## config.mk

```make
export PLATFORM = ihp-sg13g2
export DESIGN_NAME = cv_frame_smoother
export DESIGN_NICKNAME = d
export VERILOG_FILES = /design/src/rtl/cv_frame_smoother_pkg.sv /design/src/rtl/cv_frame_smoother_sync_edge_detect.sv /design/src/rtl/cv_frame_smoother.sv
export SDC_FILE = /design/constraint.sdc
export NUM_CORES = 1
export LEC_CHECK = 0
export BUFFER_PORTS_ARGS = -buffer_cell sg13g2_buf_4
export CORE_ASPECT_RATIO = 1.2
export CORE_MARGIN = 18
export CORE_UTILIZATION = 59
export DETAILED_ROUTE_END_ITERATION = 6
export GPL_TIMING_DRIVEN = 1
export HOLD_SLACK_MARGIN = 0.12
export MAX_ROUTING_LAYER = Metal4
export PLACE_DENSITY = 0.91
export SKIP_CTS_REPAIR_TIMING = 1
export SYNTH_ARGS = -nofsm -noshare
export SYNTH_HDL_FRONTEND = slang
export SYNTH_SLANG_ARGS = --single-unit
```

## constraint.sdc

```tcl
create_clock -name i_Clock -period 5.19 [get_ports i_Clock]
set_input_delay 0.519 -clock i_Clock [delete_from_list [all_inputs] [get_ports i_Clock]]
set_output_delay 0.519 -clock i_Clock [all_outputs]
set_load 0.01 [all_outputs]
```

## src/rtl/cv_frame_smoother_pkg.sv

```systemverilog
// Shared definitions for the CV frame smoother: widths, channel count and FSM states.
package cv_pkg;

  localparam int CV_WIDTH    = 16;
  localparam int CV_CHANNELS = 4;
  localparam int OVR_WIDTH   = 8;

  typedef enum logic [1:0] {
    S_IDLE    = 2'd0,
    S_FILTER  = 2'd1,
    S_PUBLISH = 2'd2
  } state_t;

endpackage

```

## src/rtl/cv_frame_smoother_sync_edge_detect.sv

```systemverilog
// Two-flop synchroniser for a flag from a foreign clock domain, plus a third
// flop that turns the synchronised level into a single-cycle rising-edge pulse.
module sync_edge_detect (
  input  logic i_Clock,
  input  logic i_Reset,
  input  logic i_Async,
  output logic o_Pulse
);

  logic sync1_q, sync1_d;
  logic sync2_q, sync2_d;
  logic sync3_q, sync3_d;

  // Next-state of the synchroniser chain: a plain shift of the async level.
  always_comb begin
    sync1_d = i_Async;
    sync2_d = sync1_q;
    sync3_d = sync2_q;
  end

  // Synchroniser and edge-history flops.
  always_ff @(posedge i_Clock) begin
    if (i_Reset) begin
      sync1_q <= 1'b0;
      sync2_q <= 1'b0;
      sync3_q <= 1'b0;
    end else begin
      sync1_q <= sync1_d;
      sync2_q <= sync2_d;
      sync3_q <= sync3_d;
    end
  end

  assign o_Pulse = sync2_q & ~sync3_q;

endmodule

```

## src/rtl/cv_frame_smoother.sv

```systemverilog
// Captures CV frames from the SPI receiver, smooths each channel with a
// one-pole IIR on a single shared datapath, and publishes with a valid strobe.
// Also tracks dropped frames and a stale-input watchdog.
module cv_frame_smoother
  import cv_pkg::*;
#(
  parameter int CHANNELS       = CV_CHANNELS,
  parameter int DATA_WIDTH     = CV_WIDTH,
  parameter int SMOOTH_SHIFT   = 2,
  parameter int TIMEOUT_CYCLES = 1000000
) (
  input  logic                  i_Clock,
  input  logic                  i_Reset,
  input  logic                  i_Data_Received,
  input  logic [DATA_WIDTH-1:0] i_Data0,
  input  logic [DATA_WIDTH-1:0] i_Data1,
  input  logic [DATA_WIDTH-1:0] i_Data2,
  input  logic [DATA_WIDTH-1:0] i_Data3,
  output logic [DATA_WIDTH-1:0] o_CV0,
  output logic [DATA_WIDTH-1:0] o_CV1,
  output logic [DATA_WIDTH-1:0] o_CV2,
  output logic [DATA_WIDTH-1:0] o_CV3,
  output logic                  o_Valid,
  output logic                  o_Primed,
  output logic                  o_Stale,
  output logic [OVR_WIDTH-1:0]  o_Overrun_Count
);

  localparam int CH_W = $clog2(CHANNELS);
  localparam int WD_W = $clog2(TIMEOUT_CYCLES + 1);
  localparam logic [WD_W-1:0] WD_MAX  = WD_W'(TIMEOUT_CYCLES - 1);
  localparam logic [CH_W-1:0] CH_LAST = CH_W'(CHANNELS - 1);

  state_t                 state_q, state_d;
  logic [CH_W-1:0]        ch_q, ch_d;
  logic [DATA_WIDTH-1:0]  raw_q [CHANNELS];
  logic [DATA_WIDTH-1:0]  raw_d [CHANNELS];
  logic [DATA_WIDTH-1:0]  acc_q [CHANNELS];
  logic [DATA_WIDTH-1:0]  acc_d [CHANNELS];
  logic [DATA_WIDTH-1:0]  cv_q  [CHANNELS];
  logic [DATA_WIDTH-1:0]  cv_d  [CHANNELS];
  logic                   valid_q, valid_d;
  logic                   primed_q, primed_d;
  logic                   stale_q, stale_d;
  logic [OVR_WIDTH-1:0]   ovr_q, ovr_d;
  logic [WD_W-1:0]        wd_q, wd_d;

  logic                   accept_s;
  logic [DATA_WIDTH-1:0]  raw_sel_s;
  logic [DATA_WIDTH-1:0]  acc_sel_s;
  logic signed [DATA_WIDTH:0] diff_s;
  logic signed [DATA_WIDTH:0] step_s;
  logic signed [DATA_WIDTH:0] sum_s;
  logic [DATA_WIDTH-1:0]  acc_new_s;
  logic                   unused_carry_s;

  sync_edge_detect u_sync (
    .i_Clock (i_Clock),
    .i_Reset (i_Reset),
    .i_Async (i_Data_Received),
    .o_Pulse (accept_s)
  );

  // Shared filter datapath: the result lies between acc and raw, so the
  // dropped carry bit never matters. Unprimed frames load raw directly.
  always_comb begin
    raw_sel_s = raw_q[ch_q];
    acc_sel_s = acc_q[ch_q];
    diff_s    = $signed({1'b0, raw_sel_s}) - $signed({1'b0, acc_sel_s});
    step_s    = diff_s >>> SMOOTH_SHIFT;
    sum_s     = $signed({1'b0, acc_sel_s}) + step_s;
    unused_carry_s = sum_s[DATA_WIDTH];
    if (primed_q) begin
      acc_new_s = sum_s[DATA_WIDTH-1:0];
    end else begin
      acc_new_s = raw_sel_s;
    end
  end

  // FSM next-state, watchdog, overrun counting and output staging.
  always_comb begin
    state_d  = state_q;
    ch_d     = ch_q;
    raw_d    = raw_q;
    acc_d    = acc_q;
    cv_d     = cv_q;
    valid_d  = 1'b0;
    primed_d = primed_q;
    stale_d  = stale_q;
    ovr_d    = ovr_q;

    if (wd_q == WD_MAX) begin
      wd_d = wd_q;
    end else begin
      wd_d = wd_q + WD_W'(1);
    end
    if (wd_d == WD_MAX) begin
      stale_d = 1'b1;
    end else begin
      stale_d = stale_q;
    end

    case (state_q)
      S_IDLE: begin
        if (accept_s) begin
          raw_d[0] = i_Data0;
          raw_d[1] = i_Data1;
          raw_d[2] = i_Data2;
          raw_d[3] = i_Data3;
          ch_d     = CH_W'(0);
          wd_d     = WD_W'(0);
          state_d  = S_FILTER;
        end else begin
          state_d  = S_IDLE;
        end
      end
      S_FILTER: begin
        acc_d[ch_q] = acc_new_s;
        if (ch_q == CH_LAST) begin
          state_d = S_PUBLISH;
        end else begin
          ch_d = ch_q + CH_W'(1);
        end
      end
      S_PUBLISH: begin
        cv_d     = acc_q;
        valid_d  = 1'b1;
        primed_d = 1'b1;
        stale_d  = 1'b0;
        state_d  = S_IDLE;
      end
      default: begin
        state_d = S_IDLE;
      end
    endcase

    // A frame arriving while busy is dropped and counted.
    if (accept_s && (state_q != S_IDLE) && (ovr_q != {OVR_WIDTH{1'b1}})) begin
      ovr_d = ovr_q + OVR_WIDTH'(1);
    end else begin
      ovr_d = ovr_q;
    end
  end

  // State and datapath registers.
  always_ff @(posedge i_Clock) begin
    if (i_Reset) begin
      state_q  <= S_IDLE;
      ch_q     <= '0;
      valid_q  <= 1'b0;
      primed_q <= 1'b0;
      stale_q  <= 1'b0;
      ovr_q    <= '0;
      wd_q     <= '0;
      for (int i = 0; i < CHANNELS; i++) begin
        raw_q[i] <= '0;
        acc_q[i] <= '0;
        cv_q[i]  <= '0;
      end
    end else begin
      state_q  <= state_d;
      ch_q     <= ch_d;
      valid_q  <= valid_d;
      primed_q <= primed_d;
      stale_q  <= stale_d;
      ovr_q    <= ovr_d;
      wd_q     <= wd_d;
      raw_q    <= raw_d;
      acc_q    <= acc_d;
      cv_q     <= cv_d;
    end
  end

  assign o_CV0           = cv_q[0];
  assign o_CV1           = cv_q[1];
  assign o_CV2           = cv_q[2];
  assign o_CV3           = cv_q[3];
  assign o_Valid         = valid_q;
  assign o_Primed        = primed_q;
  assign o_Stale         = stale_q;
  assign o_Overrun_Count = ovr_q;

endmodule

```

# Yosys cells after proc, flatten, opt, wreduce, memory -nomap -nowiden
# Index checks and enable logic that the tools add are counted.
# op_classes
reduce_logical	9
n_bitwise	3
n_addsub	5
n_eq_ne	9
n_lt_le_gt_ge	2
n_mux	20
# ops
cell	n
16-bit 2-to-1 mux	6
16-bit binary-select mux with 2-bit select	2
64-bit bitwise mux	1
20-bit 2-to-1 mux	3
20-bit equality test (second input constant)	2
16-bit demux with 2-bit select	1
20-bit by 1-bit adder with 20-bit output (second input constant)	1
16-bit by 16-bit subtractor with 17-bit output	1
16-bit by 15-bit adder with 16-bit output	1
8-bit by 1-bit adder with 8-bit output (second input constant)	1
8-bit != test (second input constant)	1
2-bit one-hot mux with 2 select lines	2
2-bit 2-to-1 mux	3
2-bit != test (second input constant)	3
2-bit equality test (second input constant)	2
2-bit nonzero test	2
3-bit >= comparator (second input constant)	1
1-bit logical AND	3
3-bit by 1-bit less-than comparator with 1-bit output (second input constant)	1
2-bit NOT with 3-bit output	1
3-bit AND reduction	1
2-bit by 1-bit adder with 2-bit output (second input constant)	1
2-bit by 1-bit equality test with 1-bit output (second input constant)	1
2-bit logical NOT	1
5 further kinds	6
# word_totals
regBits	230
out_inout_bits	75
word_cells	70

# Longest topological paths before layout
# logic_depth
ltp_word	8
mapped_depth	28
mapped_depth_nobuf	19

# By module
# From an unflattened synthesis, not the netlist that was laid out.
# unflattened
hier_cells	1453
hier_area_um2	23270.4
# modules_own_cells
module	cells_each	instances	area_per_inst_um2
cv_frame_smoother	1445	1	23072.6
sync_edge_detect	8	1	197.8

# Worst setup path after synthesis
# No wires, ideal clock.
# synth_path
kind	register to register
start	register ch_q[0]
end	register acc_q[46] (netlist name)
setup_ps	118
path_stages_with_launch	26
period_less_slack_ps	3593
path_slack_ps	1597
arrival_ps	3475
path_buffers	6
t_required_ps	5072
path_cell_list	dfrbpq_1 -> buf_16 -> mux4_1 -> nand2b_2 -> o21ai_1 -> a221oi_1 -> or4_1 -> buf_8 -> a221oi_1 -> nor4_2 -> nor4_1 -> or3_1 -> buf_4 -> a21oi_1 -> or3_1 -> buf_4 -> a221oi_1 -> a221oi_1 -> and3_1 -> a221oi_1 -> buf_4 -> a21oi_2 -> or3_1 -> buf_8 -> mux2_1 -> and3_1
# synth_between
elab_chain_cells	8
elab_cells_between_ends	16
cone_classes	2 x add/sub; 2 x order compare; 10 x mux; 1 x bitwise; 1 x reduce/logical
# synth_rtl
item	line	rtl
start, declared	cv_frame_smoother.sv:35	logic [CH_W-1:0] ch_q, ch_d;
start signal, assigned	cv_frame_smoother.sv:162	ch_q <= ch_d;
2-bit NOT with 3-bit output (not written as such) (*)	cv_frame_smoother.sv:67, cv_frame_smoother.sv:68, cv_frame_smoother.sv:118	
16-bit binary-select mux with 2-bit select (on tied branches)	cv_frame_smoother.sv:67, cv_frame_smoother.sv:68	
16-bit 2-to-1 mux (on tied branches) (2 in series)	cv_frame_smoother.sv:67, cv_frame_smoother.sv:68	
16-bit by 16-bit subtractor with 17-bit output	cv_frame_smoother.sv:69	diff_s = $signed({1'b0, raw_sel_s}) - $signed({1'b0, acc_sel_s});
16-bit by 15-bit adder with 16-bit output	cv_frame_smoother.sv:71	sum_s = $signed({1'b0, acc_sel_s}) + step_s;
16-bit 2-to-1 mux	cv_frame_smoother.sv:73	if (primed_q) begin
64-bit bitwise mux (*)	cv_frame_smoother.sv:118	acc_d[ch_q] = acc_new_s;
end signal, assigned by index	cv_frame_smoother.sv:157	acc_q[i] <= '0;
end signal, assigned	cv_frame_smoother.sv:169	acc_q <= acc_d;
end, declared	cv_frame_smoother.sv:38	logic [DATA_WIDTH-1:0] acc_q [CHANNELS];
# Every way passes the cells marked *; elsewhere a longest branch is shown, timed or not. The select of a mux whose other input is x is not followed.
# A chain may end at the register's enable or synchronous reset.

# Worst setup path after layout
# layout_path
start	register ch_q[0]
end	register acc_q[14] (netlist name)
# Same word-level chain as after synthesis.

==> flow_summary.ini <==
[status]
outcome = complete, no violations

[worst_setup_path]
crit_fanout = 8
crit_path_end_kind = register
crit_type = register to register
startpoint_type = register
cp.required_ps = 5360
cp.arrival_ps = 5050

[grt]
grt_overflow = 0
grt_max_degree = 9
antenna_found_initial = 0
track_usage = 0.1675
grt_pass1_vias = 11240
grt_pass1_wl_mm = 78.90

[route]
drt-wirelength-per-cell_um = 27.74
drtIter0Drc = 1101
wl_metal4_mm = 5.292
ant_nets = 0
drc = 0
num_vias = 11680
finalWirelength_mm = 50.54
wl_metal3_mm = 19.12
drt_first_pass_iters = 7
viasPerCell = 6.412
drt-metal2-wl_mm = 26.13

[die]
ioPinCount = 142
n_tap_cell = 0
fp-row-count = 56
die-height_um = 252.2
fp.dieArea_um2 = 54530
start_util = 0.6049
die_width_um = 216.2
core_area_um2 = 38000

[synthesis]
synth.distinct_cells = 42
netlist_area_um2 = 22990
synth-main-ff-cell = dfrbpq_1
synth.yosys.seq_area_share = 0.4902
synth-seq-cells = 230
syn_area_per_cell_um2 = 16.21
netlist_instances = 1418
yosys_warnings = 1

[pwr]
fin_total_pwr_mw = 4.304
p_leak_nw = 826.0
p_per_area_nw_per_um2 = 153.5
max-vdd-ir-drop_v = 0.004185

[clock_tree]
path_clk_slew_ps = 30
htree_levels = 3
cts.sinks = 230
root_buffer = buf_8
tritoncts = done
clk_path_buf_depth = 3
numCtsBuffers = 38
clock_latency_ps = 290

[timing]
slew_headroom = 0.8122
setup_violations = 0
min_period_ps = 4875
drv_fanout = 0
drv_slew = 0
final.setup.tns_ps = 0
period_share = 0.9392
tightest_slew_ps = 470.8
fmax_mhz = 205.1
finalClockSkew_ps = 6.350
rsz0062_at_grt = no
hold_viol_final = 0

[cells_and_area]
syn_to_final_growth_pct = 21.94
layout_commonest_cell = nand2_1
nNetsFinal = 1887
multi_input_area_um2 = 10090
num-fill-cells = 1550
drive_gt1_frac = 0.1109
diodes = 0
fin_util = 0.7376
regArea_um2 = 11270
most-common-layout-cells = nand2_1 (241), dfrbpq_1 (230), tiehi (230)

[placement]
io_buffers = 141
gp_congestion = 0.6668
place_hpwl_mm = 38.29

[min_path]
hp-class = register to register

[job]
drv_cap = 0
-- path summary, 6_finish.rpt --
path / slack (ps) / from / cells after the start / to
worst max register to register: 320 / ch_q[0] / 21 / acc_q[14]
worst max-delay path: 320 / ch_q[0] / 21 / acc_q[14]
worst min-delay path: 260 / u_sync.sync1_q / 1 / u_sync.sync2_q
worst min register to register: 260 / u_sync.sync1_q / 1 / u_sync.sync2_q
-- per-stage QoR --
stage	instances	hold slack [ps]	setup WS, ps	instance area [µm²]
after floorplan	1647	246.4	1597	24650
after global placement	1780	249.9	770.8	26360
after detailed placement	1780	248.3	532.9	26360
after CTS	1822	264.0	496.6	28030
after global routing	1822	275.8	38.73	28030
final	1822	263.3	315.4	28030
-- worst max-delay path: stages, from the launching register on --
cell and delay, ps:
dfrbpq_1 340, buf_4 250, mux4_1 310, buf_1 170, nor2b_1 170, nor3_1 270
or4_1 180, nand4_1 320, o21ai_1 180, a221oi_1 150, nor4_1 190, or3_1 180
a21oi_1 90, or3_1 200, a221oi_1 270, a221oi_1 230, and3_1 170, a221oi_1 380
a22oi_1 340, nand4_1 120, mux2_1 120, and3_1 110
-- cells by family (layout without fill, tap and decap cells) --
group / Yosys count / in the layout / share of synthesized area
and+or+nand+nor: 576 / 576 / 0.2087
AOI/OAI and AO/OA: 301 / 301 / 0.1308
DFF: 230 / 230 / 0.4902
buffers and inverters: 207 / 382 / 0.07042
xor gates and xnor gates: 61 / 61 / 0.03852
muxes: 42 / 42 / 0.06094
other: 1 / 230 / 0.0003158
-- synthesized netlist by cell type (4+ instances only) --
library cell  instances  share of area
nand3_1              19         0.0075
nand4_1              11         0.0052
mux2_1               10         0.0079
nand2b_1             26          0.010
buf_4                11         0.0069
nor3_1               39          0.015
xnor2_1              43          0.027
o21ai_1              45          0.018
dfrbpq_1            230           0.49
nor4_1               10         0.0047
or2_1                 6         0.0024
nor2_1              135          0.043
a22oi_1              71          0.034
nand2_1             241          0.076
inv_1                94          0.022
a21o_1                4         0.0022
buf_1                83          0.026
mux4_1               32          0.053
or3_1                 8         0.0044
xor2_1               18          0.011
and4_1                4         0.0025
a221oi_1             21          0.013
nor2b_1              22         0.0087
buf_2                 9         0.0036
buf_8                 7         0.0072
and2_1               22         0.0087
a21oi_1             156          0.062
and3_1               11         0.0061
or4_1                 6         0.0038
-- flip-flops by register name, indices dropped and copies added, names as in the netlist --
name             count
u_sync.sync3_q       1
o_Stale              1
raw_q               64
o_Overrun_Count      8
o_Valid              1
o_Primed             1
state_q              2
u_sync.sync2_q       1
o_CV1               16
o_CV0               16
o_CV3               16
ch_q                 2
o_CV2               16
u_sync.sync1_q       1
wd_q                20
acc_q               64
-- power by group --
part / total (mW) / internal, mW / switching (mW)
clock network: 1.54 / 1.02 / 0.519
registers: 2.44 / 2.43 / 0.0119
logic: 0.318 / 0.134 / 0.184
-- metal layers --
metal | track usage | share of wire | up-vias
Metal1 | - | - | 5617
Metal2 | 0.3271 | 0.52 | 5351
Metal5 | - | 0 | -
Metal3 | 0.1590 | 0.38 | 714
Metal4 | 0.01890 | 0.10 | 0
-- final cells by class --
type	count	share of cell area
multi-input combinational	980	0.3601
clock buffer	41	0.05936
clock inverter	1	0.0002589
tie	230	0.05955
inverter	95	0.01851
sequential	230	0.4020
timing repair buffer	245	0.1002
(Power assumes the default switching activity.)
